===== src/rtl/c3lib_ckg_ctrl.sv =====
// Demand-driven clock-gating controller: req/ack wake handshake, idle hysteresis,
// gated-off cycle telemetry and an integrated glitch-free ICG cell.

module c3lib_ckg_lvt_8x (
  input  logic clk,
  input  logic en,
  input  logic te,
  output logic gated_clk
);

  logic en_lat;

  // Transparent while clk is low so the AND below can only open on a full high phase.
  always_latch begin
    if (!clk) en_lat = en | te;
  end

  assign gated_clk = clk & en_lat;

endmodule

module c3lib_ckg_ctrl #(
  parameter int unsigned NUM_REQ  = 4,
  parameter int unsigned WAKE_CYC = 2,
  parameter int unsigned IDLE_CYC = 16,
  parameter int unsigned CNT_W    = 16
) (
  input  logic               clk,
  input  logic               rst_n,
  input  logic [NUM_REQ-1:0] req,
  output logic [NUM_REQ-1:0] ack,
  input  logic               force_on,
  input  logic               tst_en,
  input  logic               cnt_clr,
  output logic               clk_en,
  output logic               gated_clk,
  output logic [CNT_W-1:0]   gated_cyc_cnt
);

  localparam int unsigned MAX_CYC = (WAKE_CYC > IDLE_CYC) ? WAKE_CYC : IDLE_CYC;
  localparam int unsigned CW      = (MAX_CYC > 1) ? $clog2(MAX_CYC) : 1;
  localparam logic [CW-1:0] WAKE_LD = CW'(WAKE_CYC - 1);
  localparam logic [CW-1:0] IDLE_LD = CW'(IDLE_CYC - 1);

  typedef enum logic [1:0] {
    OFF  = 2'd0,
    WAKE = 2'd1,
    ON   = 2'd2,
    HOLD = 2'd3
  } state_t;

  state_t               state, next_state;
  logic [CW-1:0]        cnt, next_cnt;
  logic                 any;
  logic                 clk_en_d;
  logic [NUM_REQ-1:0]   ack_d;

  assign any = (|req) | force_on;

  always_ff @(posedge clk or negedge rst_n) begin
    if (!rst_n) begin
      state <= OFF;
      cnt   <= '0;
    end else begin
      state <= next_state;
      cnt   <= next_cnt;
    end
  end

  always_comb begin
    next_state = state;
    next_cnt   = cnt;
    case (state)
      OFF: begin
        if (any) begin
          next_state = WAKE;
          next_cnt   = WAKE_LD;
        end
      end
      // WAKE always runs its full settle time, even if every request has dropped.
      WAKE: begin
        if (cnt != '0) begin
          next_cnt = cnt - 1'b1;
        end else if (any) begin
          next_state = ON;
        end else begin
          next_state = HOLD;
          next_cnt   = IDLE_LD;
        end
      end
      ON: begin
        if (!any) begin
          next_state = HOLD;
          next_cnt   = IDLE_LD;
        end
      end
      HOLD: begin
        if (any) begin
          next_state = ON;
        end else if (cnt != '0) begin
          next_cnt = cnt - 1'b1;
        end else begin
          next_state = OFF;
        end
      end
      default: begin
        next_state = OFF;
        next_cnt   = '0;
      end
    endcase
  end

  always_comb begin
    clk_en_d = (next_state != OFF);
    ack_d    = (next_state == ON) ? req : '0;
  end

  always_ff @(posedge clk or negedge rst_n) begin
    if (!rst_n) begin
      clk_en <= 1'b0;
      ack    <= '0;
    end else begin
      clk_en <= clk_en_d;
      ack    <= ack_d;
    end
  end

  always_ff @(posedge clk or negedge rst_n) begin
    if (!rst_n) begin
      gated_cyc_cnt <= '0;
    end else if (cnt_clr) begin
      gated_cyc_cnt <= '0;
    end else if (!clk_en && (gated_cyc_cnt != '1)) begin
      gated_cyc_cnt <= gated_cyc_cnt + CNT_W'(1);
    end
  end

  c3lib_ckg_lvt_8x u_icg (
    .clk       (clk),
    .en        (clk_en),
    .te        (tst_en),
    .gated_clk (gated_clk)
  );

endmodule


===== config.mk =====
export PLATFORM = asap7
export DESIGN_NAME = c3lib_ckg_ctrl
export DESIGN_NICKNAME = d
export VERILOG_FILES = /design/src/rtl/c3lib_ckg_ctrl.sv
export SDC_FILE = /design/constraint.sdc
export NUM_CORES = 1
export LEC_CHECK = 0
export ABC_AREA = 0
export BUFFER_PORTS_ARGS = -buffer_cell BUFx2_ASAP7_75t_R
export CAP_MARGIN = 10
export CELL_PAD_IN_SITES_DETAIL_PLACEMENT = 1
export CELL_PAD_IN_SITES_GLOBAL_PLACEMENT = 1
export CORE_MARGIN = 1
export CORE_UTILIZATION = 48
export CORNER = WC
export CTS_CLUSTER_DIAMETER = 40
export DETAILED_ROUTE_END_ITERATION = 10
export PLACE_DENSITY_LB_ADDON = 0.05
export SLEW_MARGIN = 25
export SYNTH_ARGS = -nofsm -noshare
export SYNTH_HDL_FRONTEND = slang
export SYNTH_SLANG_ARGS = --single-unit

===== constraint.sdc =====
# times in ps, capacitances in fF
create_clock -name clk -period 1191 [get_ports clk]
set_input_delay 119.1 -clock clk [delete_from_list [all_inputs] [get_ports clk]]
set_output_delay 119.1 -clock clk [all_outputs]
set_load 2 [all_outputs]

---- Word level (Yosys, flattened, before mapping) ----
Cells that the tools add are included.
storage, ports and cells
  input bits .............................. 9
  flip-flop bits (word level) ............. 27
  output and inout port bits .............. 22
  logic and storage cells ................. 44
  bits in latches ......................... 1
operators by class
  mux-type cells .......................... 17
  equal/unequal tests ..................... 8
  reductions and logical operators ........ 8
  $add $sub $neg .......................... 2
  bitwise gates (word level) .............. 3
operator list
  operator               count
  $mux 16                2
  $mux 4                 6
  $add 16x1->16 const B  1
  $ne 16x16->1 const B   1
  $pmux 4 s4             1
  $mux 2                 5
  $pmux 2 s4             1
  $eq 2x2->1 const B     3
  $ne 2x2->1 const B     3
  $reduce_bool 2->1      2
  $reduce_bool 4->1      1
  $reduce_or 4->1        1
  $sub 4x1->4 const B    1
  $reduce_and 3->1       1
  $eq 2x1->1 const B     1
  $logic_not 2->1        1
  $mux 1                 2
  $or 1x1->1             2
  $and 1x1->1            1
  $logic_and 1x1->1      1
  $logic_not 1->1        1

---- Longest topological paths before layout ----
Gate-level depths: netlist of run 1.
  word-level depth ........................ 7
  gate-level depth with buffers ........... 6
  mapped depth without buffers ............ 4

---- Cells and area by module ----
Synthesis of run 1 repeated with hierarchy kept, for this count alone.
second synthesis, totals
  cell total of the unflattened synthesis .. 172
  area total of the unflattened synthesis .. 24.392 um^2
by module, submodules not included
  module            times used  seq. area each (um^2)  area each (um^2)  cells an instance
  c3lib_ckg_ctrl    1           10.235                 23.911            169
  c3lib_ckg_lvt_8x  1           0.000                  0.481             3

==> metrics.cfg, run 1 <==
[outcome]
status=completed

[critical_path]
r2r_start=clk_en$_DFF_PN0_
reg2reg_to=u_icg.en_lat$_DLATCH_N_
critPathArrivalTime_ps=841
critical_path_required_ps=1072
endpoint=gated_clk
crit_type=latch to output pin
cp-start-kind=latch
worstSetupStartpoint=u_icg.en_lat$_DLATCH_N_
crit_path_end_kind=output pin
cp_max_fo=1
worst_r2r_path_depth=2
r2r_slack_ps=374

[floorplan]
die_y_um=9.11
fp.dieW_um=9.11
rows=26
core_um2=49.7
dieArea_um2=82.9
start_util_pct=48.8
io_pins=31

[detailed_routing]
dr.pass1.iters=2
drc_errors=0
drt_iter0_markers=37
routed_wl_um=475
via_count=1791
vias_per_cell=6.40
wl_per_cell_um=1.70
ant_nets=0

[synth]
synth_ff_type=DFFASRHQNx1
syn_area_per_cell_um2=0.135
synth_most_common_cell=INVx1
ys_ff_latch=28
yosysTopAreaCellShare_pct=42.2
yosys_warnings=1
synth_cells=179
synth_top_area_cell=DFFASRHQNx1
async_flop_share_pct=96.4
synth_common_cells=29 x INVx1, 27 x DFFASRHQNx1, 12 x OR3x1
synth.distinct_cells=33
synth_area_um2=24.2
synth.area.top_cells=DFFASRHQNx1 42%, INVx1 5.2%, OR3x1 4.3%

[global_route]
grt_pass1_wl_um=783
track_usage_pct=7.79
grt_max_degree=28
grt-ovfl-total=0
grt_pass1_vias=1747

[pwr]
peakVddDrop_v=0.000442
p_per_area_nw_per_um2=1910
p_leak_uw=0.281

[clocking]
clk_pin_slew_ps=74
cts_setup_buffers=0
post_cts_resized=0
postCtsHoldBufs=0
clkLatencyLatePin_ps=102
cts_tree=built

[sta]
final_max_slew_viol_count=0
hold_viol=0
tightest_slew_ps=183
setup_tns_ps=0
slew_headroom_pct=42.8
fin_worst_skew_ps=9.11
rsz0062_at_grt=no
setup_viol=0
fin_ws_ps=231

[hold_path]
hold_path_class=primary input to register
min-delay-start=req[2]

[placement]
portBuffers=30
routabilityCongestion=0.535
preCtsSetupSlack_ps=354
placed_area_um2=27.8
hpwl_um=369
dp_cells=273

[layout]
instances_no_fill=280
final_nets=238
area_growth_pct=16.8
fin_area_um2=28.3
diodes=0
fin_util_pct=57.0
layout-drive-gt1-share_pct=29.8

[run]
drv_cap=0

## layout by cell type, fill, tap and decap left out, drive strengths merged, types with 3 or more instances in the layout
master,n
DFFASRHQN,27
INV,30
AOI21,3
AO21,10
OR5,4
OAI21,3
AND5,3
OR2,5
NAND2,10
OR4,3
OA211,8
TIEHI,27
OR3,12
BUF,36
AND2,8
AOI211,4
OA21,5
NOR2,9
AND3,10
AND4,3
## per-layer routing
metal	vias to the layer above	track usage, %	wire length, um
M7	-	0	0
M6	0	0	0
M5	0	3.33	18
M4	26	3.55	44
M3	97	16.6	253
M2	991	14.5	158
M1	677	-	-
## flip-flops by register name, indices dropped and copies added, names as in the netlist
| signal | cells |
|---|---|
| clk_en | 1 |
| u_icg.en_lat | 1 |
| gated_cyc_cnt | 16 |
| cnt | 4 |
| state | 2 |
| ack | 4 |
## how the worst min path moves through the flow
stage,to,cells after the start
2_1_floorplan,gated_cyc_cnt[15]$_DFFE_PN0P_,1
3_3_place_gp,gated_cyc_cnt[15]$_DFFE_PN0P_,1
3_5_place_dp,gated_cyc_cnt[15]$_DFFE_PN0P_,1
4_1_cts,ack[2]$_DFF_PN0_,2
5_1_grt,ack[2]$_DFF_PN0_,2
6_report,ack[2]$_DFF_PN0_,2
## final cells by class
class	count	area, um^2
Multi-Input combinational cell	107	11.2
Tap cell	52	1.52
Fill cell	391	21.3
Clock buffer	7	0.510
Tie cell	27	1.18
Timing Repair Buffer	29	2.11
Sequential cell	28	10.5
Inverter	29	1.27
Clock inverter	1	0.0729
## through the flow
step / total power (uW) / hold WS [ps]
2_1_floorplan: 40.8 / 85.4
3_3_place_gp: 42.6 / 89.8
3_5_place_dp: 43.1 / 93.4
4_1_cts: 54.4 / 29.8
5_1_grt: 56.4 / 24.4
6_report: 54.0 / 32.2
## kinds of logic after synthesis
family                 after synthesis  synth area share, %
and+or+nand+nor                     69                 26.9
buffers and inverters               43                 10.5
AOI/OAI and AO/OA                   38                 19.3
DFF                                 27                 42.2
latches                              1                0.902
other                                1                0.180
## worst max-delay path, cell delays in order (launching register included)
cell and delay [ps]:
DLLx1 79, AND2x2 30, BUFx2 32
## report_power, final
part	leakage, uW	switching (uW)	internal, uW
Combinational	0.214	8.48	8.62
Clock	0.00880	8.11	5.70
Sequential	0.0586	3.75	19.1
Total	0.281	20.3	33.4
Power figures use the tool's default switching activity.
==> run 2: changes to the inputs <==
Settings changed: ABC_AREA 0 to 1, CORE_UTILIZATION 48 to 46.
Clock period 1191 ps to 960 ps, I/O delays scaled along.
==> run 2 against run 1 <==
Sequential share of layout area shrank 6.1 points; critical endpoint unchanged; cell count grew 17%; flip-flop and latch count is the same; core utilization grew 0.29 points.
==> metrics.cfg, run 2 <==
[floorplan]
io_pins=31  ; unchanged
die_y_um=9.87  ; +8.4%
start_util_pct=48.2  ; -0.65 points
fp.dieW_um=9.87  ; +8.4%
rows=28  ; +7.7%
dieArea_um2=97.5  ; +18%
core_um2=59.2  ; +19%

[synth]
async_flop_share_pct=96.4  ; unchanged
synth_area_um2=28.5  ; +18%
synth.area.top_cells=DFFASRHQNx1 36%, OAI21x1 9.0%, NAND2x1 5.8%
syn_area_per_cell_um2=0.136  ; +0.73%
synth_top_area_cell=DFFASRHQNx1
synth_cells=209  ; +17%
ys_ff_latch=28  ; unchanged
yosys_warnings=1  ; unchanged
synth_most_common_cell=INVx1
yosysTopAreaCellShare_pct=35.9  ; -6.3 points
synth_common_cells=31 x INVx1, 27 x DFFASRHQNx1, 22 x OAI21x1
synth_ff_type=DFFASRHQNx1
synth.distinct_cells=25  ; -24%

[placement]
portBuffers=30  ; unchanged
preCtsSetupSlack_ps=263  ; -91.6 ps
routabilityCongestion=0.531  ; -0.84%
dp_cells=317  ; +16%
placed_area_um2=33.1  ; +19%
hpwl_um=398  ; +7.9%

[pwr]
p_comb_share_pct=26.3  ; -5.7 points
p_int_uw=32.4  ; -3.1%
power_uw=52.7  ; -2.5%
pwr-share-clk_pct=33.0  ; +7.4 points
p_leak_uw=0.340  ; +21%
power_frac_seq_pct=40.8  ; -1.6 points
swShare_pct=37.9  ; +0.27 points
switching_power_uw=20.0  ; -1.8%
peakVddDrop_v=0.000468  ; +5.9%
p_per_area_nw_per_um2=1550  ; -19%

[sta]
fin_ws_ps=137  ; -93.8 ps
final_max_slew_viol_count=0  ; unchanged
setup_tns_ps=0  ; unchanged
setup_viol=0  ; unchanged
tightest_slew_ps=218  ; +34.6 ps
slew_headroom_pct=32.0  ; -11 points
hold_viol=0  ; unchanged
fin_worst_skew_ps=9.65  ; +0.538 ps
rsz0062_at_grt=no

[detailed_routing]
via_count=1882  ; +5.1%
ant_nets=0  ; unchanged
wl_per_cell_um=1.50  ; -11%
routed_wl_um=491  ; +3.4%
drt-m2-wl_um=207  ; +31%
drt_iter0_markers=7  ; -81%
wl_m4_um=41  ; -6.8%
vias_per_cell=5.76  ; -10%
routed-wl-m3_um=230  ; -9.1%
dr.pass1.iters=2  ; unchanged
drc_errors=0  ; unchanged

[layout]
layout_common_cells=37 x BUFx2, 31 x INVx1, 27 x DFFASRHQNx1, 27 x TIEHIx1, 22 x OAI21x1
instances_no_fill=327  ; +17%
diodes=0  ; unchanged
largest_reg_flops=16  ; unchanged
reg.largest.list=gated_cyc_cnt x16, ack x4, cnt x4
top_register=gated_cyc_cnt
fin_area_um2=33.9  ; +20%
layout_commonest_cell=BUFx2
area_growth_pct=19.0
final_nets=281  ; +18%
layout-drive-gt1-share_pct=32.8  ; +3.0 points
fill_cells=444  ; +14%

[global_route]
grt_max_degree=28  ; unchanged
grt_pass1_vias=1824  ; +4.4%
track_usage_pct=6.67  ; -1.1 points
grt_pass1_wl_um=828  ; +5.7%
grt-ovfl-total=0  ; unchanged

[critical_path]
path_cells=AND2x2 > BUFx2
cp.buffers_inverters=1  ; unchanged
crit_type=latch to output pin
cp_max_fo=1  ; unchanged
slowest_stage=DLLx1
crit_path_end_kind=output pin
max_stage_delay_ps=79  ; about the same
cp-start-kind=latch
worstSetupStartpoint=u_icg.en_lat$_DLATCH_N_
critical_path.top_delay_family=latches
critical_path_required_ps=864  ; -208 ps
critPathArrivalTime_ps=727  ; -114 ps
r2r_start=clk_en$_DFF_PN0_

[run]
drv_cap=0  ; unchanged

[hold_path]
min-delay-start=req[1]
hold_path_class=primary input to register

[clocking]
clkLatencyLatePin_ps=102  ; about the same
cts_tree=built
cts_setup_buffers=0  ; unchanged
clk_pin_slew_ps=76  ; +2 ps

[outcome]
status=completed

-- run 2: cell types whose count changed after synthesis, moves of 10 or more --
| cell | previous run | this run |
|---|---|---|
| AOI21x1 | 3 | 14 |
| NAND2x2 | 0 | 10 |
| NOR2x1 | 9 | 19 |
| NOR2x2 | 0 | 11 |
| OAI21x1 | 3 | 22 |
| OR3x1 | 12 | 0 |
-- run 2: path summary, 6_finish.rpt --
kind | endpoint | slack [ps] | cells after the start
hold reg to reg | gated_cyc_cnt[6]$_DFFE_PN0P_ | 89 | 1
max in group asynchronous | gated_cyc_cnt[10]$_DFFE_PN0P_ | 897 | 1
setup / recovery | gated_clk | 137 | 2
setup reg to reg | u_icg.en_lat$_DLATCH_N_ | 295 | 2
hold / removal | ack[1]$_DFF_PN0_ | 9 | 2
min in group asynchronous | ack[2]$_DFF_PN0_ | 13 | 1
-- run 2: power by group through the flow --
stage | clock, uW | sequential [uW] | combinational [uW]
after detailed placement | 2.78 | 22.1 | 13.5
after global placement | 2.78 | 22.1 | 13.4
final | 17.4 | 21.5 | 13.8
after global routing | 18.9 | 21.7 | 14.7
after floorplan | 1.75 | 21.9 | 11.6
after CTS | 18.0 | 21.5 | 13.6
-- run 2: through the flow --
| stage | hold WS [ps] | util [%] |
|---|---|---|
| after global placement | 93.3 | 55.9 |
| after global routing | 1.19 | 57.3 |
| after CTS | 0.259 | 56.7 |
| final | 8.63 | 57.3 |
| after detailed placement | 92.0 | 55.9 |
| after floorplan | 67.8 | - |
-- run 2: kinds of logic (layout without fill, tap and decap cells) --
family	after synthesis	count (layout)	share of synthesized area, %
DFF	27	27	35.9
and+or+nand+nor	92	92	36.2
xor gates and xnor gates	4	4	2.25
latches	1	1	0.767
buffers and inverters	39	75	7.00
AOI/OAI and AO/OA	45	45	17.7
other	1	27	0.153
-- run 2: worst reg2reg max path, stage delays in order (launching register included) --
cell and delay [ps]:
DFFASRHQNx1 126, INVx2 27, OR2x2 32
-- run 2: routing by layer --
metal | vias up | part of all wire (%) | global-route usage [%]
M5 | 0 | 2.4 | 2.11
M1 | 746 | - | -
M6 | 0 | 0 | 0
M3 | 79 | 47 | 12.5
M2 | 1035 | 42 | 15.2
M7 | - | 0 | 0
M4 | 22 | 8.4 | 2.94
-- run 2: repair_timing --
item	in CTS	in global routing
resized for setup	0	0
hold endpoints to repair	0	1
hold buffers	0	1
setup endpoints to repair	0	0
-- run 2: layout make-up --
type | count | area, um^2 | share of cell area [%]
Multi-Input combinational cell | 141 | 16.0 | 47.2
Sequential cell | 28 | 10.5 | 30.8
Timing Repair Buffer | 32 | 2.48 | 7.30
Tap cell | 56 | 1.63 | 4.81
Inverter | 35 | 1.59 | 4.68
Tie cell | 27 | 1.18 | 3.48
Clock buffer | 7 | 0.510 | 1.50
Clock inverter | 1 | 0.0729 | 0.215
